**src/rtl/arith_pkg.sv**
```systemverilog
// Shared definitions for the serial arithmetic blocks: control state
// encoding and the bit-counter width helper.
package arith_pkg;

  typedef enum logic [1:0] {
    IDLE  = 2'd0,
    SHIFT = 2'd1,
    DONE  = 2'd2
  } state_e;

  // Counter must be able to hold the value WIDTH.
  function automatic int cnt_width(input int width);
    return $clog2(width + 1);
  endfunction

endpackage

```
**src/rtl/full_adder_cell.sv**
```systemverilog
// Single-bit full adder; the only arithmetic element in the serial adder.
module full_adder_cell (
  input  logic a,
  input  logic b,
  input  logic cin,
  output logic s,
  output logic cout
);

  assign s    = a ^ b ^ cin;
  assign cout = (a & b) | (a & cin) | (b & cin);

endmodule

```
**src/rtl/bit_serial_adder.sv**
```systemverilog
// LSB-first serial adder: one full-adder cell, WIDTH cycles per add, results
// registered on entry to DONE and held until the next accepted start.
module bit_serial_adder
  import arith_pkg::*;
#(
  parameter int WIDTH = 8
) (
  input  logic             clk,
  input  logic             rst,
  input  logic             start,
  input  logic [WIDTH-1:0] a,
  input  logic [WIDTH-1:0] b,
  input  logic             cin,
  output logic             busy,
  output logic             done,
  output logic [WIDTH-1:0] sum,
  output logic             cout,
  output logic             ovf
);

  localparam int CNT_W = cnt_width(WIDTH);

  // Handshake: start is a request sampled on a rising edge; it is accepted
  // only when the FSM is in IDLE or DONE, and ignored (not queued) in SHIFT.
  // done is a one-cycle pulse; sum/cout/ovf are valid from that cycle on.

  state_e             state_q, state_d;
  logic [WIDTH-1:0]   a_sr_q, a_sr_d;
  logic [WIDTH-1:0]   b_sr_q, b_sr_d;
  logic [WIDTH-2:0]   sum_sr_q, sum_sr_d;
  logic               carry_q, carry_d;
  logic [CNT_W-1:0]   cnt_q, cnt_d;
  logic [WIDTH-1:0]   sum_q, sum_d;
  logic               cout_q, cout_d;
  logic               ovf_q, ovf_d;

  logic               fa_s, fa_c;
  logic               load;
  logic [WIDTH-1:0]   sum_next;

  full_adder_cell u_fa (
    .a    (a_sr_q[0]),
    .b    (b_sr_q[0]),
    .cin  (carry_q),
    .s    (fa_s),
    .cout (fa_c)
  );

  assign load     = start && (state_q == IDLE || state_q == DONE);
  assign sum_next = {fa_s, sum_sr_q};

  always_comb begin
    state_d  = state_q;
    a_sr_d   = a_sr_q;
    b_sr_d   = b_sr_q;
    sum_sr_d = sum_sr_q;
    carry_d  = carry_q;
    cnt_d    = cnt_q;
    sum_d    = sum_q;
    cout_d   = cout_q;
    ovf_d    = ovf_q;

    if (load) begin
      state_d  = SHIFT;
      a_sr_d   = a;
      b_sr_d   = b;
      sum_sr_d = '0;
      carry_d  = cin;
      cnt_d    = '0;
    end else begin
      case (state_q)
        IDLE: state_d = IDLE;
        SHIFT: begin
          a_sr_d   = a_sr_q >> 1;
          b_sr_d   = b_sr_q >> 1;
          sum_sr_d = sum_next[WIDTH-1:1];
          carry_d  = fa_c;
          cnt_d    = cnt_q + CNT_W'(1);
          if (cnt_q == CNT_W'(WIDTH - 1)) begin
            // Final bit: carry_q is the carry into the MSB.
            state_d = DONE;
            sum_d   = sum_next;
            cout_d  = fa_c;
            ovf_d   = carry_q ^ fa_c;
          end
        end
        DONE:    state_d = IDLE;
        default: state_d = IDLE;
      endcase
    end
  end

  always_ff @(posedge clk) begin
    if (rst) begin
      state_q  <= IDLE;
      a_sr_q   <= '0;
      b_sr_q   <= '0;
      sum_sr_q <= '0;
      carry_q  <= 1'b0;
      cnt_q    <= '0;
      sum_q    <= '0;
      cout_q   <= 1'b0;
      ovf_q    <= 1'b0;
    end else begin
      state_q  <= state_d;
      a_sr_q   <= a_sr_d;
      b_sr_q   <= b_sr_d;
      sum_sr_q <= sum_sr_d;
      carry_q  <= carry_d;
      cnt_q    <= cnt_d;
      sum_q    <= sum_d;
      cout_q   <= cout_d;
      ovf_q    <= ovf_d;
    end
  end

  assign busy = (state_q == SHIFT);
  assign done = (state_q == DONE);
  assign sum  = sum_q;
  assign cout = cout_q;
  assign ovf  = ovf_q;

endmodule

```
**config.mk**
```make
export PLATFORM = ihp-sg13g2
export DESIGN_NAME = bit_serial_adder
export DESIGN_NICKNAME = d
export VERILOG_FILES = /design/src/rtl/arith_pkg.sv /design/src/rtl/full_adder_cell.sv /design/src/rtl/bit_serial_adder.sv
export SDC_FILE = /design/constraint.sdc
export NUM_CORES = 1
export LEC_CHECK = 0
export BUFFER_PORTS_ARGS = -buffer_cell sg13g2_buf_2
export CAP_MARGIN = 20
export CORE_UTILIZATION = 55
export DETAILED_ROUTE_END_ITERATION = 6
export GPL_TIMING_DRIVEN = 0
export HOLD_SLACK_MARGIN = 0.15
export PLACE_DENSITY = 0.8
export SLEW_MARGIN = 5
export SYNTH_ARGS = -nofsm -noshare
export SYNTH_HDL_FRONTEND = slang
export SYNTH_HIERARCHICAL = 1
export SYNTH_SLANG_ARGS = --single-unit
```
**constraint.sdc**
```tcl
create_clock -name clk -period 2.4 [get_ports clk]
set_input_delay 0.24 -clock clk [delete_from_list [all_inputs] [get_ports clk]]
set_output_delay 0.24 -clock clk [all_outputs]
set_load 0.02 [all_outputs]
```
# [After elaboration in Yosys (flattened, before gate mapping)]
# Index checks and enable logic that the tools add are counted.
[totals] ff_bits=40 out_inout_bits=12 elab_cells=41 input_bits=20
[op_classes] addsub=1 muxes=9 eq_ne=4 bitwise=10 n_reduce_logical=7
[op_table] operator="8-bit 2-to-1 mux" count=4
[op_table] operator="1-bit 2-to-1 mux" count=5
[op_table] operator="4-bit by 1-bit adder with 4-bit output, second input constant" count=1
[op_table] operator="4-bit by 3-bit equality test with 1-bit output, second input constant" count=1
[op_table] operator="1-bit AND" count=3
[op_table] operator="3-bit by 1-bit inequality test with 1-bit output, second input constant" count=1
[op_table] operator="3-bit AND reduction" count=1
[op_table] operator="3-bit OR reduction" count=1
[op_table] operator="1-bit bitwise XOR" count=3
[op_table] operator="2-bit by 1-bit equality test with 1-bit output, second input constant" count=1
[op_table] operator="2-bit equality test, second input constant" count=1
[op_table] operator="2-bit zero test" count=1
[op_table] operator="1-bit NOT" count=2
[op_table] operator="1-bit OR" count=2
[op_table] operator="2-bit nonzero test" count=1
[op_table] operator="2-bit OR reduction" count=1
[op_table] operator="1-bit logical AND" count=1
[op_table] operator="1-bit logical OR" count=1

# [Depth between registers and ports, before layout]
# Gate-level depths: netlist of run 1.
[depth] depth_word=5 depth_mapped=6 mapped_depth_nobuf=5

# [By module]
# Netlist of run 1, hierarchy kept.
[modules_own_cells] mod="bit_serial_adder" cells_each=197 seq_area_each_um2=1959.6 n_inst=1 area_each_um2=3547.1
[modules_own_cells] mod="full_adder_cell" cells_each=5 seq_area_each_um2=0.0 n_inst=1 area_each_um2=52.6

# [Worst setup path after synthesis of run 1]
# Ideal clock, no wire load.
[synth_timing] path_type="flip-flop to flip-flop" startpoint="register state_q[1]" endpoint="register cout_q, in the netlist cout" stages_incl_launch_ff=6 required_ps=2278 setup_time_ps=122 arrival_time_ps=751 path_slack_ps=1527 n_path_buf=2 synth_period_minus_slack_ps=873 cell_sequence="dfrbpq_1 -> nand2b_2 -> buf_8 -> nor3_2 -> buf_8 -> mux2_1"
[synth_between] elab_chain_cells=5 elab_cells_between_ends=7 cone_classes="2 x eq/ne; 1 x bitwise; 4 x reduce/logical"
[synth_lines] item="start, declared" line="bit_serial_adder.sv:27" rtl="state_e state_q, state_d;"
[synth_lines] item="start signal, assigned" line="bit_serial_adder.sv:105" rtl="state_q <= state_d;"
[synth_lines] item="2-bit equality test / 2-bit zero test (equally long branches)" line="bit_serial_adder.sv:49" rtl="assign load = start && (state_q == IDLE || state_q == DONE);"
[synth_lines] item="1-bit logical OR" line="bit_serial_adder.sv:49"
[synth_lines] item="1-bit logical AND" line="bit_serial_adder.sv:49"
[synth_lines] item="1-bit NOT (no source line)"
[synth_lines] item="3-bit AND reduction (no source line) (*)"
[synth_lines] item="end signal, assigned" line="bit_serial_adder.sv:112" rtl="cout_q <= cout_d;"
[synth_lines] item="end, declared" line="bit_serial_adder.sv:34" rtl="logic cout_q, cout_d;"
# Every way passes the cells marked *; elsewhere a longest branch is shown, timed or not.
# A chain may end at the register's enable or synchronous reset.

# [Worst setup path in the final report of run 1]
[layout_timing] startpoint="register state_q[0]" endpoint="register a_sr_q[4]"
[layout_between] elab_chain_cells=4 elab_cells_between_ends=7 cone_classes="2 x eq/ne; 1 x mux; 4 x reduce/logical"
[layout_lines] item="2-bit equality test / 2-bit zero test (equally long branches)" line="bit_serial_adder.sv:49"
[layout_lines] item="1-bit logical OR" line="bit_serial_adder.sv:49"
[layout_lines] item="1-bit logical AND" line="bit_serial_adder.sv:49"
[layout_lines] item="8-bit 2-to-1 mux / 2-bit nonzero test (equally long branches)"
[layout_lines] item="end signal, assigned" line="bit_serial_adder.sv:106" rtl="a_sr_q <= a_sr_d;"
[layout_lines] item="end, declared" line="bit_serial_adder.sv:28" rtl="logic [WIDTH-1:0] a_sr_q, a_sr_d;"
# Several ways; a longest one is shown, not always the timed one.

==> summary.md, run 1 <==
| Metric | Value |
|---|---|
| Sequential group share of total power | 0.707 |
| Clk Latency, worst-skew pair | 220 ps |
| Critical Path AT | 1310 ps |
| Fmax | 823 MHz |
| Fillers | 324 |
| Initial DRT Pass Iterations | 4 |
| Clk slew on worst S/H paths | 40 ps |
| Final wirelength | 5990 um |
| Cts repair resizes | 0 |
| Flop2flop setup slack | 1180 ps |
| Switching Fraction | 0.160 |
| Pwr Density | 305 nW/um^2 |
| Mapped cell area | 3600 um^2 |
| Unrepaired setup endpoints after global routing | no |
| Worst r2r dst | a_sr_q[4] |
| Final nets | 314 |
| TAP cells | 0 |
| Total Neg Setup Slack | 0 ps |
| Row count | 21 |
| Worst hold stages | 3 |
| Clock Skew | 3.54 ps |
| Hold Buf Count CTS | 0 |
| Final Non-Filler Cells | 292 |
| Inserted Diodes | 0 |
| Number of buffers created by CTS | 9 |
| R2R Path Start | state_q[0] |
| CP max FO | 8 |
| Maximum vdd drop | 6.79 mV |
| Fin crit period | 1220 ps |
| Largest net degree at the start of global routing | 9 |
| WHS | 190 ps |
| First-pass GRT wire length | 9860 um |
| Clock power frac | 0.205 |
| H-tree depth | 3 |
| Post-place instance area | 4240 um^2 |
| Die ar. | 13400 um^2 |
| ANT nets after route | 0 |
| CTS Root Cell | buf_4 |
| CP required | 2500 ps |
| DR vias/cell | 5.14 |
| Share of cells above drive strength 1 | 0.175 |
| Static Leak | 147 nW |
| R2R depth | 7 |
| Synth unique cells | 25 |
| Max-cap violations | 0 |
| Sequential-to-total area share from yosys stat | 0.544 |
| Worst Tran Pin Value | 236 ps |
| Mean post-synth cell area | 17.8 um^2 |
| Hold Fails Final Rpt | 0 |
| Hold endpoint | a_sr_q[7] |
| Vias | 1500 |
| Initial antenna violation count | 0 |
| Remaining DRCs | 0 |
| Pint | 1.12 mW |
| Die Y | 116 um |
| GPL Wtd Cong | 0.475 |
| Pins Over Slew Limit | 0 |
| CTS tree | built |
| Most frequent cells in the layout | 40 x dfrbpq_1, 40 x tiehi, 35 x buf_2 |
| Combinational share of power | 0.088 |
| HP Start | a[7] |
| Tot GR Track Use | 0.0660 |
| Post-CTS Setup Inserts | 0 |
| Startpoint Class | register |
| Synth Warn # | 4 |
| Post-route core utilization | 0.683 |
| Core area | 6400 um^2 |
| Outcome | finished, final reports clean |
| Port Buffers | 30 |
| Fin area | 4370 um^2 |
| Final critical-path share of the clock period | 0.506 |
| Critical path class | reg2reg |
| Ports | 32 |
| Die width | 116 um |
| Initial Util | 0.562 |
| DP Cell Count | 283 |
| Net switching power | 0.213 mW |
| Relative slew slack | 0.906 |
| Grt total ovfl | 0 |
| Worst min path class | in2reg |
| CP Capture Type | register |
| Synthesized instance count | 202 |
| Endpoints failing setup | 0 |
| Flops & latches, synth | 40 |
| Initial DRC Count | 75 |
| Pins over their fanout limit | 0 |
| Num Clock Sinks | 40 |
| Clock tree buffer depth | 2 |
| Hpwl dp | 4690 um |
| Vias in the first global route | 1586 |
| WL/cell | 20.5 um |
| Area growth syn-to-layout | 21.5% |
synth_stat cells:
cell      number  area [um^2]
buf_8          3         70.8
or3_1          1         12.7
nand3b_1       1         12.7
buf_2          5         45.4
dfrbpq_1      40         1960
nor2b_1       21          191
mux2_1        19          345
o21ai_1       15          136
tiehi          1         7.26
xnor2_1        4         58.1
nand2b_1       1         9.07
inv_2          2         14.5
and2_1         1         9.07
nor3_1        12          109
buf_1          6         43.5
a22oi_1        2         21.7
inv_1          9         49.0
nand3_1        4         36.3
xor2_1         1         14.5
and3_1         2         25.4
nand2b_2       1         14.5
nor2_1        13         94.3
nand2_1       17          123
a21oi_1       20          181
nor3_2         1         16.3
stage by stage:
stage,setup WS (ps),power (mW)
finish,1180,1.34
global placement,1390,1.06
detailed placement,1170,1.07
floorplan,1530,1.03
global route,1090,1.39
CTS,1160,1.34
how the worst max path moves through the flow:
stage                    start         to  slack, ps  cells past startpoint
floorplan           state_q[1]       cout       1530                      5
global placement         start  b_sr_q[7]       1390                      5
global route        state_q[0]  a_sr_q[4]       1090                      7
detailed placement  state_q[0]     sum[3]       1170                      6
CTS                 state_q[0]     sum[3]       1160                      6
finish              state_q[0]  a_sr_q[4]       1180                      7
cells by family (layout without fill, tap and decap cells):
group,count (synthesis),after routing,synth area share
and+or+nand+nor,75,75,0.181
DFF,40,40,0.544
AOI/OAI and AO/OA,37,37,0.0942
buffers and inverters,25,76,0.0620
muxes,19,19,0.0958
xor gates and xnor gates,5,5,0.0202
other,1,40,0.00202
power by group through the flow:
stage / Clock [mW] / Sequential [mW] / Combinational, mW
3_3_place_gp: 0 / 0.954 / 0.106
2_1_floorplan: 0 / 0.952 / 0.0798
4_1_cts: 0.282 / 0.945 / 0.116
6_report: 0.274 / 0.945 / 0.117
5_1_grt: 0.308 / 0.946 / 0.132
3_5_place_dp: 0 / 0.955 / 0.115
worst max-delay path, stage by stage, from the launching register on:
cell and delay [ps]:
dfrbpq_1 250, nand2b_2 80, buf_8 90, inv_2 70, buf_8 90, buf_1 210
mux2_1 220, a21oi_1 80
sequential cells by signal, summed over array words and instances (netlist names):
register  count
cnt_q         4
sum           8
ovf           1
b_sr_q        8
a_sr_q        8
sum_sr_q      7
cout          1
carry_q       1
state_q       2
per-layer routing:
| metal | up-vias | routed length (um) | track usage |
|---|---|---|---|
| Metal4 | 0 | 128 | 0 |
| Metal2 | 637 | 3300 | 0.168 |
| Metal5 | - | 0 | 0 |
| Metal1 | 847 | - | - |
| Metal3 | 16 | 2570 | 0.104 |
area by class of cell:
cell class	instances	area, um^2	area share
plain buffers	14	160	0.0365
clock buffers	9	131	0.0299
inverters	11	63.5	0.0145
multi-input cells	136	1410	0.322
flip-flops and latches	40	1960	0.448
tie cells	40	290	0.0664
repair buffers	42	359	0.0822
(Power assumes the default switching activity.)
==> inputs of run 2 (changes only) <==
Settings changed: CORE_UTILIZATION 55 to 51, PLACE_DENSITY 0.8 to 0.78.
Clock period 2.4 ns to 1 ns, I/O delays scaled along.
==> summary.md, run 2 (same netlist as run 1, synthesis figures left out) <==
| Metric | Value |
|---|---|
| Final wirelength | 6880 um |
| CP max FO | 8 |
| Post-place instance area | 4240 um^2 |
| Worst Tran Pin Value | 189 ps |
| Remaining DRCs | 0 |
| Clock tree buffer depth | 2 |
| CP required | 1100 ps |
| Tot GR Track Use | 0.0670 |
| Static Leak | 143 nW |
| Relative slew slack | 0.925 |
| Vias | 1699 |
| WL/cell | 21.2 um |
| Core area | 6630 um^2 |
| WL Metal2 | 3810 um |
| Die Y | 119 um |
| Pins over their fanout limit | 0 |
| Most frequent cells in the layout | 40 x tiehi, 36 x buf_2, 35 x dfrbpq_1 |
| CTS Root Cell | buf_4 |
| Largest net degree at the start of global routing | 9 |
| CP Capture Type | register |
| Fin area | 4880 um^2 |
| Vias in the first global route | 1666 |
| Clock Skew | 7.32 ps |
| ANT nets after route | 0 |
| Hpwl dp | 4680 um |
| Critical path class | reg2reg |
| Worst min path class | in2reg |
| Setup WS pre-CTS | -221 ps |
| Clk slew on worst S/H paths | 50 ps |
| Outcome | finished with violations |
| Pwr Density | 677 nW/um^2 |
| Final critical-path share of the clock period | 1.02 |
| Ports | 32 |
| Commonest non-fill, non-tap cell in the layout | tiehi |
| Initial DRC Count | 77 |
| Num Clock Sinks | 40 |
| First-pass GRT wire length | 10400 um |
| Inserted Diodes | 0 |
| Fin crit period | 1020 ps |
| Clk Latency, worst-skew pair | 230 ps |
| Max Used Layer | Metal4 |
| Flop2flop setup slack | -20 ps |
| Worst setup margin | -21.7 ps |
| Area growth syn-to-layout | 35.7% |
| Endpoints failing setup | 1 |
| Critical Path AT | 1120 ps |
| Initial DRT Pass Iterations | 4 |
| Grt total ovfl | 0 |
| Die ar. | 14200 um^2 |
| Metal4 Routed Length | 231 um |
| Post-route core utilization | 0.737 |
| TAP cells | 0 |
| Port Buffers | 30 |
| Initial antenna violation count | 0 |
| Hold Fails Final Rpt | 0 |
| DR vias/cell | 5.24 |
| Die width | 119 um |
| Initial Util | 0.543 |
| Row count | 21 |
| Pins Over Slew Limit | 0 |
| Total Neg Setup Slack | -21.7 ps |
| Share of cells above drive strength 1 | 0.204 |
| GPL Wtd Cong | 0.467 |
| CTS tree | built |
| Fmax | 979 MHz |
| Violated checks | negative setup slack |
| Number of buffers created by CTS | 9 |
| Max-cap violations | 0 |
| Unrepaired setup endpoints after global routing | yes |
| Metal3 wire length | 2850 um |
| Final nets | 346 |
| Startpoint Class | register |
| H-tree depth | 3 |
| Maximum vdd drop | 5.10 mV |
| R2R depth | 7 |
| Worst hold stages | 3 |
==> run 2: per-layer routing <==
layer,global-route usage,up-vias
Metal1,-,918
Metal2,0.173,735
Metal3,0.104,46
Metal4,0,0
Metal5,0,-
==> run 2: cell type report <==
type	count	area, um^2
inverter	11	67.1
tie	40	290
fill	295	1750
sequential	40	1970
timing repair buffer	74	835
multi-input combinational	136	1410
clock buffer	9	131
buffer	14	180
==> run 2: report_power, final <==
part,switching (mW),total [mW],internal (mW)
sequential,0.0253,2.27,2.24
clock,0.346,0.676,0.330
combinational,0.176,0.361,0.185
==> run 2: critical path, cell delays in order, from the launching register on <==
cell and delay [ps]:
dfrbpq_2 190, nand2b_2 90, buf_8 80, buf_1 70
buf_2 100, buf_4 130, nand3_1 130, a21oi_1 110
==> run 2: repair_timing <==
action                     CTS  global route
setup endpoints to repair   33            23
gates resized for setup     17             9
hold buffers                16             1
cloned                       0             0
setup buffers                7            11
pin swaps                    2             3
hold endpoints to repair    16             1
==> run 2: metrics by stage <==
step	hold slack, ps	std cells	power [mW]
after floorplan	206	241	2.48
after global placement	275	271	2.55
after detailed placement	279	283	2.57
after CTS	153	315	3.30
after global routing	157	324	3.41
final	164	324	3.31
==> run 2: path summary, 6_finish.rpt <==
check | startpoint | endpoint
setup / recovery | state_q[1] | a_sr_q[7]
hold / removal | rst | ovf
setup reg to reg | state_q[1] | a_sr_q[7]
hold reg to reg | sum_sr_q[3] | sum_sr_q[2]
